## src/rtl/reg_writeback_pkg.sv

```systemverilog
// reg_writeback shared types.
// Register-file widths and the writeback entry.
package reg_writeback_pkg;

  localparam int REG_AW = 5;
  localparam int REG_DW = 32;

  localparam logic [REG_AW-1:0] REG_ZERO = '0;

  typedef struct packed {
    logic [REG_AW-1:0] dest;
    logic [REG_DW-1:0] data;
  } wb_entry_t;

endpackage

```

## src/rtl/reg_writeback_fifo.sv

```systemverilog
// wb_fifo: circular buffer for ALU results.
// Exports per-slot valid and dest for the pending mask.
module wb_fifo
  import reg_writeback_pkg::*;
#(
  parameter int DEPTH = 4,
  localparam int PW = $clog2(DEPTH)
) (
  input  logic                   clk,
  input  logic                   rst_n,
  input  logic                   push,
  input  wb_entry_t              push_ent,
  input  logic                   pop,
  output wb_entry_t              head,
  output logic [PW:0]            count,
  output logic                   full,
  output logic                   empty,
  output logic [DEPTH-1:0]       vld,
  output logic [DEPTH-1:0][REG_AW-1:0] dests
);

  wb_entry_t        mem_q [DEPTH];
  wb_entry_t        mem_d [DEPTH];
  logic [PW-1:0]    wr_q, wr_d;
  logic [PW-1:0]    rd_q, rd_d;
  logic [PW:0]      cnt_q, cnt_d;
  logic [DEPTH-1:0] vld_q, vld_d;

  // Next-state: pop frees the head slot, push fills the tail.
  always_comb begin
    mem_d = mem_q;
    wr_d  = wr_q;
    rd_d  = rd_q;
    vld_d = vld_q;
    if (pop) begin
      vld_d[rd_q] = 1'b0;
      rd_d        = rd_q + 1'b1;
    end
    if (push) begin
      mem_d[wr_q] = push_ent;
      vld_d[wr_q] = 1'b1;
      wr_d        = wr_q + 1'b1;
    end
    cnt_d = cnt_q
          + {{PW{1'b0}}, push}
          - {{PW{1'b0}}, pop};
  end

  // State registers.
  always_ff @(posedge clk or negedge rst_n) begin
    if (!rst_n) begin
      for (int i = 0; i < DEPTH; i++)
        mem_q[i] <= '0;
      wr_q  <= '0;
      rd_q  <= '0;
      cnt_q <= '0;
      vld_q <= '0;
    end else begin
      mem_q <= mem_d;
      wr_q  <= wr_d;
      rd_q  <= rd_d;
      cnt_q <= cnt_d;
      vld_q <= vld_d;
    end
  end

  // Slot destinations for the pending decode.
  always_comb begin
    for (int i = 0; i < DEPTH; i++)
      dests[i] = mem_q[i].dest;
  end

  assign head  = mem_q[rd_q];
  assign count = cnt_q;
  assign full  = (cnt_q == (PW+1)'(DEPTH));
  assign empty = (cnt_q == '0);
  assign vld   = vld_q;

endmodule

```

## src/rtl/reg_writeback.sv

```systemverilog
// reg_writeback: merges loads and ALU results
// onto the single register-file write port.
module reg_writeback
  import reg_writeback_pkg::*;
#(
  parameter int DEPTH = 4,
  parameter int DW    = REG_DW,
  parameter int AW    = REG_AW
) (
  input  logic            clk,
  input  logic            rst_n,
  input  logic            ld_valid,
  input  logic [AW-1:0]   ld_dest,
  input  logic [DW-1:0]   ld_data,
  input  logic            alu_valid,
  input  logic [AW-1:0]   alu_dest,
  input  logic [DW-1:0]   alu_data,
  output logic            alu_ready,
  output logic            ctl_regWrite,
  output logic [AW-1:0]   instrToWrite,
  output logic [DW-1:0]   reg_writeData,
  output logic [2**AW-1:0] pend_mask,
  output logic            busy
);

  localparam int PW = $clog2(DEPTH);

  wb_entry_t              head;
  wb_entry_t              push_ent;
  logic [PW:0]            f_cnt;
  logic                   f_full;
  logic                   f_empty;
  logic [DEPTH-1:0]       f_vld;
  logic [DEPTH-1:0][AW-1:0] f_dests;

  logic ld_sel;
  logic alu_acc;
  logic alu_nz;
  logic f_pop;
  logic byp;
  logic f_push;

  logic          wen_q, wen_d;
  logic [AW-1:0] waddr_q, waddr_d;
  logic [DW-1:0] wdata_q, wdata_d;

  assign alu_ready = rst_n && !f_full;
  assign alu_acc   = alu_valid && alu_ready;
  assign alu_nz    = alu_acc
                  && (alu_dest != REG_ZERO);
  assign ld_sel    = ld_valid
                  && (ld_dest != REG_ZERO);
  assign f_pop     = !ld_sel && !f_empty;
  assign byp       = !ld_sel && f_empty
                  && alu_nz;
  assign f_push    = alu_nz && !byp;

  assign push_ent.dest = alu_dest;
  assign push_ent.data = alu_data;

  wb_fifo #(
    .DEPTH (DEPTH)
  ) u_fifo (
    .clk      (clk),
    .rst_n    (rst_n),
    .push     (f_push),
    .push_ent (push_ent),
    .pop      (f_pop),
    .head     (head),
    .count    (f_cnt),
    .full     (f_full),
    .empty    (f_empty),
    .vld      (f_vld),
    .dests    (f_dests)
  );

  // Pick one write: load, then queue head, then bypass.
  always_comb begin
    wen_d   = 1'b0;
    waddr_d = waddr_q;
    wdata_d = wdata_q;
    unique case (1'b1)
      ld_sel: begin
        wen_d   = 1'b1;
        waddr_d = ld_dest;
        wdata_d = ld_data;
      end
      f_pop: begin
        wen_d   = 1'b1;
        waddr_d = head.dest;
        wdata_d = head.data;
      end
      byp: begin
        wen_d   = 1'b1;
        waddr_d = alu_dest;
        wdata_d = alu_data;
      end
      default: ;
    endcase
  end

  // Registered write port.
  always_ff @(posedge clk or negedge rst_n) begin
    if (!rst_n) begin
      wen_q   <= 1'b0;
      waddr_q <= '0;
      wdata_q <= '0;
    end else begin
      wen_q   <= wen_d;
      waddr_q <= waddr_d;
      wdata_q <= wdata_d;
    end
  end

  // Registers still waiting in the queue.
  always_comb begin
    pend_mask = '0;
    for (int i = 0; i < DEPTH; i++)
      if (f_vld[i])
        pend_mask[f_dests[i]] = 1'b1;
  end

  assign ctl_regWrite  = wen_q;
  assign instrToWrite  = waddr_q;
  assign reg_writeData = wdata_q;
  assign busy          = !f_empty;

  logic unused_cnt;
  assign unused_cnt = ^f_cnt;

endmodule

```

## config.mk

```make
export PLATFORM = asap7
export DESIGN_NAME = reg_writeback
export DESIGN_NICKNAME = d
export VERILOG_FILES = /design/src/rtl/reg_writeback_pkg.sv /design/src/rtl/reg_writeback_fifo.sv /design/src/rtl/reg_writeback.sv
export SDC_FILE = /design/constraint.sdc
export NUM_CORES = 1
export LEC_CHECK = 0
export BUFFER_PORTS_ARGS = -buffer_cell BUFx2_ASAP7_75t_R
export CAP_MARGIN = 20
export CELL_PAD_IN_SITES_DETAIL_PLACEMENT = 2
export CELL_PAD_IN_SITES_GLOBAL_PLACEMENT = 2
export CORE_AREA = 1 1 21.6 21.8
export CORNER = BC
export CTS_CLUSTER_SIZE = 20
export DETAILED_ROUTE_END_ITERATION = 12
export DIE_AREA = 0 0 22.6 22.8
export PLACE_DENSITY = 0.84
export SYNTH_ARGS = -nofsm -noshare
export SYNTH_HDL_FRONTEND = slang
export SYNTH_SLANG_ARGS = --single-unit
export TNS_END_PERCENT = 5
```

## constraint.sdc

```tcl
# times in ps, capacitances in fF
create_clock -name clk -period 650 [get_ports clk]
set_input_delay 97.5 -clock clk [delete_from_list [all_inputs] [get_ports clk]]
set_output_delay 97.5 -clock clk [all_outputs]
set_load 1 [all_outputs]
```

# Word level (Yosys, flattened, before mapping)
# Index checks and enable logic that the tools add are counted.
classes:
  eq_ne: 1
  n_bitwise: 8
  n_lt_le_gt_ge: 15
  reduce_logical: 24
  add_sub_neg: 4
  muxes: 27
ops:
  columns: ["cell", "n"]
  rows:
  - ["148-bit bitwise mux", 1]
  - ["32-bit 2-to-1 mux", 4]
  - ["37-bit 2-to-1 mux", 3]
  - ["32-bit bitwise OR", 3]
  - ["32-bit one-hot mux with 3 select lines", 1]
  - ["37-bit binary-select mux with 2-bit select", 1]
  - ["37-bit demux with 2-bit select", 1]
  - ["5-bit by 6-bit less-than comparator with 1-bit output, second input constant", 4]
  - ["1-bit demux with 5-bit select", 4]
  - ["5-bit by 1-bit >= comparator with 1-bit output, second input constant", 4]
  - ["1-bit logical AND", 15]
  - ["5-bit one-hot mux with 3 select lines", 1]
  - ["5-bit nonzero test", 2]
  - ["4-bit 2-to-1 mux", 2]
  - ["1-bit 2-to-1 mux", 7]
  - ["3-bit >= comparator, second input constant", 2]
  - ["2-bit by 3-bit less-than comparator with 1-bit output, second input constant", 2]
  - ["2-bit inverter with 3-bit output", 2]
  - ["2-bit by 1-bit adder with 2-bit output, second input constant", 2]
  - ["4-bit AND", 1]
  - ["1-bit demux with 2-bit select", 2]
  - ["2-bit by 1-bit >= comparator with 1-bit output, second input constant", 2]
  - ["1-bit zero test", 4]
  - ["4-bit inverter", 1]
  - ["8 further kinds", 8]
word_totals:
  out_inout_bits: 72
  in_bits: 78
  wordCells: 94
  reg_bits: 197

# Logic depth before layout (Yosys ltp)
# Gate-level depths: netlist of run 1.
depth:
  ltp_word: 11
  ltp_mapped: 8
  depth_no_buf: 6

# Modules after synthesis
# From an unflattened synthesis of run 1, not the netlist that was laid out.
unflattened:
  hier_cells: 1409
  area_unflattened_um2: 185.997
modules_own_cells:
  columns: ["mod", "seq_area_each_um2", "area_each_um2", "cells_each", "n_inst"]
  rows:
  - ["wb_fifo", 60.274, 125.213, 931, 1]
  - ["reg_writeback", 14.405, 60.784, 478, 1]

# Least setup slack after synthesis of run 1
# OpenSTA, ideal clock, no wires.
synth_timing:
  path_kind: "input to register"
  start: "in ld_dest[4]"
  end: "reg u_fifo.cnt_q[2], in the netlist u_fifo.count[2]"
  path_slack_ps: 380.3
  path_stages: 7
  setup_time_ps: 14.7
  n_path_buf: 1
  t_arrival_ps: 255.1
  path_cell_list: "OR5x1 NAND2x1 BUFx2 AND3x1 OA21x2 FAx1 XNOR2x2"
synth_between:
  elab_chain_len: 9
  word_cells_on_any_way: 10
  classes_between: "add/sub (2); reduce/logical (8)"
synth_rtl:
  columns: ["item", "line_no", "rtl"]
  rows:
  - ["start, declared", "reg_writeback.sv:13", "input logic [AW-1:0] ld_dest,"]
  - ["5-bit nonzero test (*)", "reg_writeback.sv:52", "&& (ld_dest != REG_ZERO);"]
  - ["1-bit logical AND (*)", "reg_writeback.sv:52", null]
  - ["1-bit zero test (*)", "reg_writeback.sv:53, reg_writeback.sv:54", null]
  - ["1-bit logical AND", "reg_writeback.sv:54", "assign byp = !ld_sel && f_empty"]
  - ["1-bit logical AND", "reg_writeback.sv:55", "&& alu_nz;"]
  - ["1-bit zero test", "reg_writeback.sv:56", "assign f_push = alu_nz && !byp;"]
  - ["1-bit logical AND", "reg_writeback.sv:56", null]
  - ["3-bit by 1-bit adder with 3-bit output", "reg_writeback_fifo.sv:45", "+ {{PW{1'b0}}, push}"]
  - ["3-bit by 1-bit subtractor with 3-bit output (*)", "reg_writeback_fifo.sv:46", "- {{PW{1'b0}}, pop};"]
  - ["named net u_fifo.cnt_d[2]", "reg_writeback_fifo.sv:26", "logic [PW:0] cnt_q, cnt_d;"]
  - ["end signal, assigned", "reg_writeback_fifo.sv:62", "cnt_q <= cnt_d;"]
  - ["end, declared", "reg_writeback_fifo.sv:26", null]
# The timed path passes the listed nets; every way through them passes the cells marked *.
# A chain may end at the register's enable or synchronous reset.

# Final worst setup path of run 1
layout_timing:
  start: "reg u_fifo.cnt_q[1], in the netlist u_fifo.count[1]"
  end: "reg u_fifo.mem_q[18] in the netlist's numbering"
layout_between:
  elab_chain_len: 8
  word_cells_on_any_way: 10
  classes_between: "eq/ne (1); reduce/logical (9)"
layout_rtl:
  columns: ["item", "line_no", "rtl"]
  rows:
  - ["3-bit equality test", "reg_writeback_fifo.sv:75", "assign full = (cnt_q == (PW+1)'(DEPTH));"]
  - ["1-bit zero test", "reg_writeback.sv:47", "assign alu_ready = rst_n && !f_full;"]
  - ["1-bit logical AND", "reg_writeback.sv:47", null]
  - ["1-bit logical AND", "reg_writeback.sv:48", "assign alu_acc = alu_valid && alu_ready;"]
  - ["1-bit logical AND", "reg_writeback.sv:50", "&& (alu_dest != REG_ZERO);"]
  - ["1-bit logical AND", "reg_writeback.sv:55", null]
  - ["1-bit zero test", "reg_writeback.sv:56", null]
  - ["1-bit logical AND (*)", "reg_writeback.sv:56", null]
  - ["end signal, assigned", "reg_writeback_fifo.sv:59", "mem_q <= mem_d;"]
  - ["end, declared", "reg_writeback_fifo.sv:22", "wb_entry_t mem_q [DEPTH];"]
# Mark *: on every way between the ends. The rest lies on a longest branch, timed or not.

==> results of run 1 <==
[cells by family (layout without fill, tap and decap cells)]
logic type | Yosys count | after routing | share of synthesized area [%]
and+or+nand+nor | 367 | 367 | 19.9
xor gates and xnor gates | 7 | 7 | 0.690
AOI/OAI and AO/OA | 374 | 374 | 24.9
adders and majority gates | 1 | 1 | 0.125
other | 1 | 197 | 0.0269
DFF | 197 | 197 | 45.9
buffers and inverters | 218 | 331 | 8.44
[per-stage QoR]
step / std cells / area (µm²) / utilization, % / total power [µW]
CTS: 1623 / 185 / 43.9 / 2710
global placement: 1589 / 180 / 42.6 / 2320
detailed placement: 1591 / 180 / 42.7 / 2350
finish: 1626 / 186 / 44.0 / 2710
global route: 1626 / 186 / 44.0 / 2810
floorplan: 1361 / 171 / - / 2120
[power groups by stage]
stage	sequential (µW)	clock, µW	combinational, µW
after global routing	1030	385	1390
after floorplan	978	0	1140
final	1020	367	1330
after CTS	1020	371	1320
after detailed placement	1030	0	1320
after global placement	1030	0	1280
[final timing paths]
check	start	end	slack (ps)
worst max-delay path	u_fifo.count[1]$_DFF_PN0_	u_fifo.mem_q[18]$_DFFE_PN0P_	258
worst min-delay path	alu_data[4]	u_fifo.mem_q[115]$_DFFE_PN0P_	48
worst max register to register	u_fifo.count[1]$_DFF_PN0_	u_fifo.mem_q[18]$_DFFE_PN0P_	258
worst min register to register	u_fifo.mem_q[3]$_DFFE_PN0P_	u_fifo.mem_q[3]$_DFFE_PN0P_	48
max in group asynchronous	rst_n	reg_writeData[0]$_DFFE_PN0P_	454
min in group asynchronous	rst_n	reg_writeData[18]$_DFFE_PN0P_	55
[per-layer routing]
metal	vias to the layer above	GRT usage [%]	share of wire, %
M7	-	0	0
M6	0	0	0
M5	0	2.40	2.6
M4	87	2.35	8.2
M3	645	20.1	50
M2	7046	22.2	39
M1	4444	-	-
[final cells by class]
cell class | count | area share [%]
clock buffer | 23 | 2.31
tap | 152 | 2.38
timing repair buffer | 164 | 6.94
clock inverter | 9 | 0.423
sequential | 197 | 40.2
tie | 197 | 4.63
multi-input combinational | 749 | 40.0
inverter | 135 | 3.18
[sequential cells by signal, indices dropped and copies added (netlist names)]
signal	flops
u_fifo.mem_q	128
reg_writeData	32
u_fifo.dests	20
instrToWrite	5
u_fifo.vld	4
u_fifo.count	3
u_fifo.rd_q	2
u_fifo.wr_q	2
ctl_regWrite	1
[layout by cell type (no fill, tap or decap), drive strengths merged]
cell and count:
AOI21 2, DFFASRHQN 197, BUF 187, OR2 2, XNOR2 7, AO21 118
NOR3 1, TIEHI 197, AND4 3, AOI221 1, OA211 74, NAND2 115
OA21 77, AND3 51, AO221 33, AND2 6, NOR2 109, OR3 77
AO32 37, INV 144, AO22 32, FA 1, OR4 2, OR5 1
[worst max-delay path, cell delays in order (launching register included)]
cell                     delay (ps)
DFFASRHQNx1_ASAP7_75t_R          57
AND3x1_ASAP7_75t_R               22
INVx2_ASAP7_75t_R                53
AOI21x1_ASAP7_75t_R              26
OR4x2_ASAP7_75t_R                90
BUFx3_ASAP7_75t_R                57
NAND2x1_ASAP7_75t_R              16
OA21x2_ASAP7_75t_R               17
==> tab_implementation.tex, run 1 <==
\begin{tabular}{lr}
\hline
Metric & Value \\
\hline
\multicolumn{2}{l}{\textbf{Status}} \\
Run status & complete, no violations \\
\multicolumn{2}{l}{\textbf{Clock network}} \\
Number of H-tree levels & 4 \\
Clock latency of the later-clocked register in the worst-skew pair & 66 ps \\
Total clock buffers created by CTS & 17 \\
Clk pin slew, worst setup/hold paths & 16 ps \\
Sinks on Clock Net & 197 \\
Clock tree from TritonCTS & done \\
Setup bufs post-CTS & 0 \\
Number of gates resized after cts & 0 \\
Root Driver & BUFx4\_ASAP7\_75t\_R \\
Total of hold buffers inserted after clock tree synthesis & 0 \\
Maximum clock insertion buffer count & 2 \\
\multicolumn{2}{l}{\textbf{Synth}} \\
Register bit total from synthesis & 197 \\
Most frequent cells after synthesis & DFFASRHQNx1\_ASAP7\_75t\_R (197), INVx1\_ASAP7\_75t\_R (134), AO21x1\_ASAP7\_75t\_R (116), NAND2x1\_ASAP7\_75t\_R (115), NOR2x1\_ASAP7\_75t\_R (109) \\
Count of unique library cells instantiated by Yosys & 32 \\
Total of warnings raised by yosys & 1 \\
Area share of the largest cell type after synthesis & 45.9\% \\
Share of flip-flops with an asynchronous set or reset after synthesis & 100\% \\
Register area share after synthesis & 45.9\% \\
Largest cells by area after synthesis & DFFASRHQNx1\_ASAP7\_75t\_R (46\%), AO21x1\_ASAP7\_75t\_R (6.2\%), NAND2x1\_ASAP7\_75t\_R (6.2\%) \\
Top flip-flop cell by instance count after synthesis & DFFASRHQNx1\_ASAP7\_75t\_R \\
Cell taking the most area after synthesis & DFFASRHQNx1\_ASAP7\_75t\_R \\
Most common cell in the synthesized netlist & DFFASRHQNx1\_ASAP7\_75t\_R \\
Netlist Area Pre-Place & 163 µm² \\
Mean Syn Cell Area & 0.140 µm² \\
Post-synthesis cell count & 1165 \\
\multicolumn{2}{l}{\textbf{Pwr}} \\
NetSw & 1000 µW \\
Sequential share of power & 37.6\% \\
Combinational power share & 48.9\% \\
Cell area power density & 14600 nW/µm² \\
Clock group share of total power & 13.5\% \\
Pleak & 0.0891 µW \\
Largest vdd supply drop & 4880 µV \\
Internal portion of total power & 1710 µW \\
Net Sw Frac & 36.9\% \\
\multicolumn{2}{l}{\textbf{GRT}} \\
Overall global routing resource usage & 9.66\% \\
Pin count of the biggest net entering global routing & 137 \\
Vias in the first global route & 11900 \\
Remaining Overflow, GRT & 0 \\
Wire length of the first global-routing pass & 6420 µm \\
\multicolumn{2}{l}{\textbf{STA}} \\
Shortest period the worst path allows & 392 ps \\
Hold slack & 48.2 ps \\
Worst slew slack as a fraction of its limit & 34.7\% \\
Actual transition at the worst max-transition pin & 209 ps \\
Period utilisation layout & 60.2\% \\
Setup TNS & 0 ps \\
Worst setup margin & 258 ps \\
Hold Fails Final Rpt & 0 \\
Highest Clock Rate & 2550 MHz \\
Pins over their slew limit & 0 \\
Final setup violating endpoints & 0 \\
Setup repair after global routing missed its margin & false \\
Worst Clk Skew & 4.36 ps \\
\multicolumn{2}{l}{\textbf{Hold path}} \\
Hold Path Cell Cnt & 2 \\
Class of the worst hold path & in -> reg \\
\multicolumn{2}{l}{\textbf{Placement}} \\
Total of buffers placed on input and output ports & 149 \\
Placement-stage worst setup slack & 216 ps \\
GPL Wtd Cong & 0.563 \\
Detailed Place HPWL & 2790 µm \\
\multicolumn{2}{l}{\textbf{Detailed routing}} \\
First-pass iteration count of the detailed router & 4 \\
Average wire per cell in the routed design & 2.56 µm \\
Avg Vias per Cell & 7.52 \\
Total via count in the routed design & 12200 \\
Iteration-0 DRC Markers & 277 \\
Antenna violation net count after detailed routing & 0 \\
M4 layer wire length in the routed design & 342 µm \\
Sum of routed wire length over all layers & 4160 µm \\
Detailed-routed wire length on M3 & 2090 µm \\
Wire length on M2 & 1620 µm \\
Post-route DRC violation count & 0 \\
\multicolumn{2}{l}{\textbf{Die}} \\
Overall die height & 22.8 µm \\
Area of the core region & 422 µm² \\
FP Rows & 76 \\
Width of the die & 22.6 µm \\
Top Ports & 150 \\
Initial core utilization & 38.6\% \\
Total Die Area & 515 µm² \\
\multicolumn{2}{l}{\textbf{Final layout}} \\
Total of fill cells in the finished design & 2632 \\
Ratio of cells with drive above 1 in the final layout & 25.0\% \\
ANT cells & 0 \\
Final \#Nets & 1540 \\
Synth-to-Final Area Change & 14.3\% \\
Area occupied by registers & 74.7 µm² \\
Footprint of the multi-input gates & 74.3 µm² \\
\multicolumn{2}{l}{\textbf{Run}} \\
Total of max-cap violations & 0 \\
\multicolumn{2}{l}{\textbf{Setup path}} \\
Largest fanout of any net on the critical path & 51 \\
Arrival @ worst endpoint & 443 ps \\
Critical path required time & 701 ps \\
Startpoint-to-endpoint class of the critical path & reg -> reg \\
FF-to-FF path depth & 7 \\
Kind of start point of the critical path & flop \\
Endpoint kind of the worst setup timing path & flop \\
\hline
\end{tabular}
No activity file was read; power rests on OpenSTA's default activity.
==> inputs of run 2 (changes only) <==
ABC_AREA = 1   (was unset)
CORE_AREA = 1 1 23.7 23.9   (was 1 1 21.6 21.8)
DIE_AREA = 0 0 24.7 24.9   (was 0 0 22.6 22.8)
PLACE_DENSITY = 0.82   (was 0.84)
clock period = 358 ps   (was 650 ps; I/O delays follow)
==> tab_implementation.tex, run 2 <==
\begin{tabular}{lr}
\hline
Metric & Value \\
\hline
\multicolumn{2}{l}{\textbf{Placement}} \\
Total of buffers placed on input and output ports & 149 (unchanged) \\
GPL Wtd Cong & 0.546 (was 0.563) \\
Detailed Place HPWL & 3410 µm (was 2790 µm) \\
\multicolumn{2}{l}{\textbf{Clock network}} \\
Number of H-tree levels & 4 (unchanged) \\
Total of hold buffers inserted after clock tree synthesis & 1 (was 0) \\
Root Driver & BUFx8\_ASAP7\_75t\_R (was BUFx4\_ASAP7\_75t\_R) \\
Maximum clock insertion buffer count & 2 (unchanged) \\
Setup bufs post-CTS & 0 (unchanged) \\
Clock tree from TritonCTS & done (unchanged) \\
Total clock buffers created by CTS & 17 (unchanged) \\
Clock latency of the later-clocked register in the worst-skew pair & 65 ps (was 66 ps) \\
Sinks on Clock Net & 197 (unchanged) \\
Clk pin slew, worst setup/hold paths & 12 ps (was 16 ps) \\
Number of gates resized after cts & 0 (unchanged) \\
\multicolumn{2}{l}{\textbf{Detailed routing}} \\
Total via count in the routed design & 13500 (was 12200) \\
Avg Vias per Cell & 7.19 (was 7.52) \\
Sum of routed wire length over all layers & 4980 µm (was 4160 µm) \\
Antenna violation net count after detailed routing & 0 (unchanged) \\
Iteration-0 DRC Markers & 250 (was 277) \\
Average wire per cell in the routed design & 2.64 µm (was 2.56 µm) \\
First-pass iteration count of the detailed router & 4 (unchanged) \\
Post-route DRC violation count & 0 (unchanged) \\
\multicolumn{2}{l}{\textbf{Final layout}} \\
Most frequent cells in the layout & DFFASRHQNx1\_ASAP7\_75t\_R (197), TIEHIx1\_ASAP7\_75t\_R (197), OAI21x1\_ASAP7\_75t\_R (191) (was DFFASRHQNx1\_ASAP7\_75t\_R (197), TIEHIx1\_ASAP7\_75t\_R (197), BUFx2\_ASAP7\_75t\_R (151)) \\
Final \#Nets & 1784 (was 1540) \\
Synth-to-Final Area Change & 15.7\% (was 14.3\%) \\
Register with the most flip-flops & u\_fifo.mem\_q (unchanged) \\
ANT cells & 0 (unchanged) \\
Ratio of cells with drive above 1 in the final layout & 23.0\% (was 25.0\%) \\
Largest register FFs & 128 (unchanged) \\
\multicolumn{2}{l}{\textbf{Die}} \\
Width of the die & 24.7 µm (was 22.6 µm) \\
Top Ports & 150 (unchanged) \\
Overall die height & 24.9 µm (was 22.8 µm) \\
Total Die Area & 615 µm² (was 515 µm²) \\
Initial core utilization & 35.6\% (was 38.6\%) \\
Area of the core region & 513 µm² (was 422 µm²) \\
FP Rows & 84 (was 76) \\
\multicolumn{2}{l}{\textbf{Setup path}} \\
Critical path required time & 403 ps (was 701 ps) \\
Arrival @ worst endpoint & 347 ps (was 443 ps) \\
Startpoint-to-endpoint class of the critical path & reg -> reg (unchanged) \\
Kind of start point of the critical path & flop (unchanged) \\
Largest fanout of any net on the critical path & 21 (was 51) \\
Endpoint kind of the worst setup timing path & flop (unchanged) \\
\multicolumn{2}{l}{\textbf{Pwr}} \\
Clock group share of total power & 16.1\% (was 13.5\%) \\
Net Sw Frac & 42.6\% (was 36.9\%) \\
Sequential share of power & 32.0\% (was 37.6\%) \\
Power Total & 5360 µW (was 2710 µW) \\
Largest vdd supply drop & 7090 µV (was 4880 µV) \\
NetSw & 2280 µW (was 1000 µW) \\
Pleak & 0.104 µW (was 0.0891 µW) \\
Cell area power density & 25400 nW/µm² (was 14600 nW/µm²) \\
Combinational power share & 51.9\% (was 48.9\%) \\
Internal portion of total power & 3080 µW (was 1710 µW) \\
\multicolumn{2}{l}{\textbf{STA}} \\
Actual transition at the worst max-transition pin & 229 ps (was 209 ps) \\
Worst slew slack as a fraction of its limit & 28.5\% (was 34.7\%) \\
Pins over their slew limit & 0 (unchanged) \\
Setup repair after global routing missed its margin & false (unchanged) \\
Setup TNS & 0 ps (unchanged) \\
Shortest period the worst path allows & 303 ps (was 392 ps) \\
Highest Clock Rate & 3300 MHz (was 2550 MHz) \\
Hold Fails Final Rpt & 0 (unchanged) \\
Worst Clk Skew & 8.62 ps (was 4.36 ps) \\
Final setup violating endpoints & 0 (unchanged) \\
Period utilisation layout & 84.6\% (was 60.2\%) \\
\multicolumn{2}{l}{\textbf{Synth}} \\
Register area share after synthesis & 40.9\% (was 45.9\%) \\
Largest cells by area after synthesis & DFFASRHQNx1\_ASAP7\_75t\_R (41\%), OAI21x1\_ASAP7\_75t\_R (12\%), AND2x2\_ASAP7\_75t\_R (7.8\%) (was DFFASRHQNx1\_ASAP7\_75t\_R (46\%), AO21x1\_ASAP7\_75t\_R (6.2\%), NAND2x1\_ASAP7\_75t\_R (6.2\%)) \\
Most common cell in the synthesized netlist & DFFASRHQNx1\_ASAP7\_75t\_R (unchanged) \\
Mean Syn Cell Area & 0.131 µm² (was 0.140 µm²) \\
Area share of the largest cell type after synthesis & 40.9\% (was 45.9\%) \\
Top flip-flop cell by instance count after synthesis & DFFASRHQNx1\_ASAP7\_75t\_R (unchanged) \\
Count of unique library cells instantiated by Yosys & 26 (was 32) \\
Share of flip-flops with an asynchronous set or reset after synthesis & 100\% (unchanged) \\
Most frequent cells after synthesis & DFFASRHQNx1\_ASAP7\_75t\_R (197), OAI21x1\_ASAP7\_75t\_R (191), AND2x2\_ASAP7\_75t\_R (162), NOR2x1\_ASAP7\_75t\_R (157), AO21x1\_ASAP7\_75t\_R (146) (was DFFASRHQNx1\_ASAP7\_75t\_R (197), INVx1\_ASAP7\_75t\_R (134), AO21x1\_ASAP7\_75t\_R (116), NAND2x1\_ASAP7\_75t\_R (115), NOR2x1\_ASAP7\_75t\_R (109)) \\
Netlist Area Pre-Place & 183 µm² (was 163 µm²) \\
Cell taking the most area after synthesis & DFFASRHQNx1\_ASAP7\_75t\_R (unchanged) \\
Post-synthesis cell count & 1390 (was 1165) \\
Register bit total from synthesis & 197 (unchanged) \\
Total of warnings raised by yosys & 1 (unchanged) \\
\multicolumn{2}{l}{\textbf{GRT}} \\
Overall global routing resource usage & 9.98\% (was 9.66\%) \\
Remaining Overflow, GRT & 0 (unchanged) \\
Vias in the first global route & 13400 (was 11900) \\
Pin count of the biggest net entering global routing & 124 (was 137) \\
Wire length of the first global-routing pass & 7650 µm (was 6420 µm) \\
\multicolumn{2}{l}{\textbf{Run}} \\
Total of max-cap violations & 0 (unchanged) \\
\multicolumn{2}{l}{\textbf{Status}} \\
Run status & complete, no violations (unchanged) \\
\multicolumn{2}{l}{\textbf{Hold path}} \\
Class of the worst hold path & in -> reg (unchanged) \\
\hline
\end{tabular}
==> run 2: cell count changes in the layout (fill, tap and decap cells not counted), moves of 15 or more <==
cell and delta:
OAI21x1_ASAP7_75t_R +191, OA211x2_ASAP7_75t_R -74, BUFx10_ASAP7_75t_R -18, AO32x1_ASAP7_75t_R -37, AO221x1_ASAP7_75t_R -33, OR4x1_ASAP7_75t_R +28
NOR2x1_ASAP7_75t_R +48, OR3x1_ASAP7_75t_R -77, NAND2x1_ASAP7_75t_R +15, AO21x1_ASAP7_75t_R +30, OA21x2_ASAP7_75t_R -75, BUFx16f_ASAP7_75t_R +17
AOI21x1_ASAP7_75t_R +71, AND2x2_ASAP7_75t_R +157
==> run 2: power by group through the flow <==
stage / sequential [µW] / combinational [µW] / clock (µW)
floorplan: 1690 / 2330 / 0
global placement: 1720 / 2750 / 0
detailed placement: 1740 / 2780 / 0
CTS: 1720 / 2800 / 873
global route: 1740 / 2930 / 901
finish: 1720 / 2780 / 866
==> run 2: logic make-up after synthesis <==
kind of cell | Yosys count | synth area share (%)
simple gates | 539 | 26.3
compound gates | 433 | 25.5
buf+inv | 213 | 6.63
flops | 197 | 40.9
xor+xnor | 6 | 0.527
fa+ha+maj | 1 | 0.112
other cells | 1 | 0.0240
==> run 2: final cells by class <==
| class | count | area (µm²) |
|---|---|---|
| clock buffers | 24 | 6.40 |
| clock inverters | 6 | 0.510 |
| fillers | 3200 | 302 |
| inverters | 134 | 5.95 |
| multi-input cells | 979 | 95.9 |
| flip-flops and latches | 197 | 74.7 |
| well taps | 168 | 4.90 |
| tie cells | 197 | 8.62 |
| repair buffers | 179 | 14.4 |
==> run 2: metrics by stage <==
stage	hold slack (ps)	worst slack [ps]	util [%]	instances	cell area, µm²
after global routing	0.428	45.2	41.2	1884	211
after CTS	0.838	56.2	41.1	1882	211
after floorplan	36.8	111	-	1586	191
after global placement	38.1	52.7	39.7	1851	204
final	4.87	55.2	41.2	1884	211
after detailed placement	39.1	50.2	39.7	1851	204
==> run 2: path summary, 6_finish.rpt <==
kind                                                start                            end  slack [ps]  depth (start not counted)
worst max-delay path            u_fifo.count[1]$_DFF_PN0_   u_fifo.mem_q[10]$_DFFE_PN0P_          55                          8
worst min-delay path                          ld_data[10]  reg_writeData[10]$_DFFE_PN0P_           5                          3
worst max register to register  u_fifo.count[1]$_DFF_PN0_   u_fifo.mem_q[10]$_DFFE_PN0P_          55                          8
worst min register to register    u_fifo.vld[0]$_DFF_PN0_        u_fifo.vld[0]$_DFF_PN0_          40                          1
max in group asynchronous                           rst_n  reg_writeData[20]$_DFFE_PN0P_          91                          5
min in group asynchronous                           rst_n  reg_writeData[19]$_DFFE_PN0P_           8                          2
==> run 2: worst max-delay path, cell delays in order, from the launching register on <==
cell and delay (ps):
DFFASRHQNx1_ASAP7_75t_R 57, AND3x4_ASAP7_75t_R 28, INVx3_ASAP7_75t_R 6, AOI21x1_ASAP7_75t_R 38
NOR2x2_ASAP7_75t_R 42, NAND2x2_ASAP7_75t_R 50, BUFx6f_ASAP7_75t_R 33, NAND2x1_ASAP7_75t_R 13
OAI21x1_ASAP7_75t_R 7
==> run 2: metal layers <==
metal / routed length, µm / vias to the layer above / share of wire [%] / global-route usage, %
M1: - / 4960 / - / -
M2: 1960 / 7855 / 39 / 22.4
M3: 2580 / 624 / 52 / 21.5
M4: 333 / 104 / 6.7 / 2.55
M5: 103 / 0 / 2.1 / 1.90
M6: 0 / 0 / 0 / 0
M7: 0 / - / 0 / 0
==> inputs of run 3 (changes only) <==
CORE_AREA = 1 1 22.8 23   (was 1 1 23.7 23.9)
DIE_AREA = 0 0 23.8 24   (was 0 0 24.7 24.9)
PLACE_DENSITY = 0.85   (was 0.82)
clock period = 290 ps   (was 358 ps; I/O delays follow)
==> tab_implementation.tex, run 3 (same netlist as run 2, synthesis figures left out) <==
\begin{tabular}{lr}
\hline
Metric & Value \\
\hline
\multicolumn{2}{l}{\textbf{Pwr}} \\
Pleak & 0.106 µW (was 0.104 µW) \\
Cell area power density & 31000 nW/µm² (was 25400 nW/µm²) \\
Largest vdd supply drop & 9760 µV (was 7090 µV) \\
\multicolumn{2}{l}{\textbf{Die}} \\
Width of the die & 23.8 µm (was 24.7 µm) \\
Overall die height & 24 µm (was 24.9 µm) \\
Top Ports & 150 (unchanged) \\
FP Rows & 81 (was 84) \\
Area of the core region & 476 µm² (was 513 µm²) \\
Total Die Area & 571 µm² (was 615 µm²) \\
Initial core utilization & 38.4\% (was 35.6\%) \\
\multicolumn{2}{l}{\textbf{Clock network}} \\
Sinks on Clock Net & 197 (unchanged) \\
Setup bufs post-CTS & 0 (unchanged) \\
Clock latency of the later-clocked register in the worst-skew pair & 61 ps (was 65 ps) \\
Clock tree from TritonCTS & done (unchanged) \\
Maximum clock insertion buffer count & 2 (unchanged) \\
Root Driver & BUFx8\_ASAP7\_75t\_R (unchanged) \\
Clk pin slew, worst setup/hold paths & 13 ps (was 12 ps) \\
Number of gates resized after cts & 0 (unchanged) \\
Number of H-tree levels & 4 (unchanged) \\
Total clock buffers created by CTS & 17 (unchanged) \\
\multicolumn{2}{l}{\textbf{Final layout}} \\
Final \#Nets & 1827 (was 1784) \\
Footprint of the multi-input gates & 95.9 µm² (unchanged) \\
Area occupied by registers & 74.7 µm² (unchanged) \\
Register with the most flip-flops & u\_fifo.mem\_q (unchanged) \\
Most frequent cells in the layout & DFFASRHQNx1\_ASAP7\_75t\_R (197), TIEHIx1\_ASAP7\_75t\_R (197), OAI21x1\_ASAP7\_75t\_R (191) (unchanged) \\
Final instance area & 214 µm² (was 211 µm²) \\
ANT cells & 0 (unchanged) \\
Total of fill cells in the finished design & 3062 (was 3200) \\
Synth-to-Final Area Change & 17.3\% (was 15.7\%) \\
Ratio of cells with drive above 1 in the final layout & 24.9\% (was 23.0\%) \\
Largest register FFs & 128 (unchanged) \\
\multicolumn{2}{l}{\textbf{Hold path}} \\
Class of the worst hold path & in -> reg (unchanged) \\
Destination of the worst hold path & u\_fifo.mem\_q[19]\$\_DFFE\_PN0P\_ (was reg\_writeData[10]\$\_DFFE\_PN0P\_) \\
Hold path startpoint & alu\_data[19] (was ld\_data[10]) \\
Hold Path Cell Cnt & 3 (unchanged) \\
\multicolumn{2}{l}{\textbf{Detailed routing}} \\
Antenna violation net count after detailed routing & 0 (unchanged) \\
Wire length on M2 & 1910 µm (was 1960 µm) \\
Avg Vias per Cell & 7.22 (was 7.19) \\
Sum of routed wire length over all layers & 5020 µm (was 4980 µm) \\
Detailed-routed wire length on M3 & 2660 µm (was 2580 µm) \\
Total via count in the routed design & 13900 (was 13500) \\
Average wire per cell in the routed design & 2.61 µm (was 2.64 µm) \\
Iteration-0 DRC Markers & 235 (was 250) \\
Post-route DRC violation count & 0 (unchanged) \\
M4 layer wire length in the routed design & 335 µm (was 333 µm) \\
First-pass iteration count of the detailed router & 4 (unchanged) \\
\multicolumn{2}{l}{\textbf{Setup path}} \\
Endpoint kind of the worst setup timing path & output port (was flop) \\
Largest fanout of any net on the critical path & 6 (was 21) \\
Cell breakdown of the critical path & INVx1 -> AND3x1 -> AND2x2 -> AO21x1 -> OR2x2 -> BUFx2 (was AND3x4 -> INVx3 -> AOI21x1 -> NOR2x2 -> NAND2x2 -> BUFx6f -> NAND2x1 -> OAI21x1) \\
FF-to-FF path depth & 9 (was 8) \\
Arrival @ worst endpoint & 232 ps (was 347 ps) \\
Setup slack on the worst flop-to-flop path & 20 ps (was 55 ps) \\
Destination of the worst register-to-register timing path & reg\_writeData[13]\$\_DFFE\_PN0P\_ (was u\_fifo.mem\_q[10]\$\_DFFE\_PN0P\_) \\
Kind of start point of the critical path & flop (unchanged) \\
Critical path required time & 247 ps (was 403 ps) \\
Startpoint of the lowest-slack register-to-register path & u\_fifo.count[1]\$\_DFF\_PN0\_ (unchanged) \\
Slowest Stage Delay on Critical Path & 57 ps (about the same) \\
Cell with the largest stage delay on the worst path & DFFASRHQNx1\_ASAP7\_75t\_R (unchanged) \\
Startpoint-to-endpoint class of the critical path & reg -> out (was reg -> reg) \\
\multicolumn{2}{l}{\textbf{GRT}} \\
Wire length of the first global-routing pass & 7740 µm (was 7650 µm) \\
Remaining Overflow, GRT & 0 (unchanged) \\
Pin count of the biggest net entering global routing & 100 (was 124) \\
Overall global routing resource usage & 10.7\% (was 9.98\%) \\
Vias in the first global route & 13600 (was 13400) \\
\multicolumn{2}{l}{\textbf{STA}} \\
Highest Clock Rate & 3640 MHz \\
Worst Clk Skew & 4.59 ps (was 8.62 ps) \\
Shortest period the worst path allows & 275 ps \\
Setup repair after global routing missed its margin & false (unchanged) \\
Period utilisation layout & 94.9\% \\
Actual transition at the worst max-transition pin & 235 ps (was 229 ps) \\
Final setup violating endpoints & 0 (unchanged) \\
Setup TNS & 0 ps (unchanged) \\
Hold Fails Final Rpt & 0 (unchanged) \\
Worst slew slack as a fraction of its limit & 26.5\% (was 28.5\%) \\
Hold slack & 3.66 ps (was 4.87 ps) \\
Pins over their slew limit & 0 (unchanged) \\
\multicolumn{2}{l}{\textbf{Run}} \\
Total of max-cap violations & 0 (unchanged) \\
\multicolumn{2}{l}{\textbf{Placement}} \\
Total of buffers placed on input and output ports & 149 (unchanged) \\
GPL Wtd Cong & 0.568 (was 0.546) \\
Placed standard-cell area & 204 µm² (about the same) \\
Detailed Place HPWL & 3360 µm (was 3410 µm) \\
\multicolumn{2}{l}{\textbf{Status}} \\
Run status & complete, no violations (unchanged) \\
\hline
\end{tabular}
-- run 3: through the flow --
step | setup slack [ps] | utilization (%) | std cells | power [µW]
floorplan | 42.8 | - | 1586 | 4960
CTS | 13.2 | 45.0 | 1923 | 6660
global route | 7.30 | 45.0 | 1923 | 6880
detailed placement | 31.4 | 42.9 | 1852 | 5580
global placement | 34.7 | 42.9 | 1852 | 5510
finish | 14.9 | 45.0 | 1923 | 6640
-- run 3: critical path: cells and delay by family, from the launching register on --
family,cells,cell delay (ps)
simple gates,3,61
flops,1,57
compound gates,1,11
buf+inv,2,41
-- run 3: timing repair --
action | CTS | global route
hold buffers | 39 | 0
setup endpoints to repair | 0 | 0
hold endpoints to repair | 45 | 0
-- run 3: power breakdown --
group	switching [µW]	internal (µW)
sequential	342	1780
combinational	2060	1390
clock	440	616
total	2850	3790
-- run 3: area by class of cell --
class,instances,share of cell area (%)
clock inverter,10,0.395
clock buffer,22,2.85
tap,162,2.21
timing repair buffer,222,8.13
tie,197,4.02
multi-input combinational,979,44.8
sequential,197,34.9
inverter,134,2.78
-- run 3: metal layers --
layer	vias to the layer above	part of all wire, %	track usage (%)
M1	5048	-	-
M2	8112	38	24.1
M3	623	53	23.4
M4	104	6.7	2.01
M5	0	2.2	2.22
M6	0	0	0
M7	-	0	0
-- run 3: worst max path at each step --
| stage | startpoint | endpoint | slack, ps | cells past startpoint |
|---|---|---|---|---|
| finish | u_fifo.dests[7]$_DFFE_PN0P_ | pend_mask[30] | 15 | 6 |
| global route | u_fifo.dests[6]$_DFFE_PN0P_ | pend_mask[30] | 7 | 6 |
| CTS | u_fifo.dests[8]$_DFFE_PN0P_ | pend_mask[30] | 13 | 6 |
| detailed placement | u_fifo.count[1]$_DFF_PN0_ | reg_writeData[13]$_DFFE_PN0P_ | 31 | 9 |
| global placement | ld_dest[1] | reg_writeData[15]$_DFFE_PN0P_ | 35 | 10 |
| floorplan | u_fifo.count[1]$_DFF_PN0_ | u_fifo.count[2]$_DFF_PN0_ | 43 | 9 |
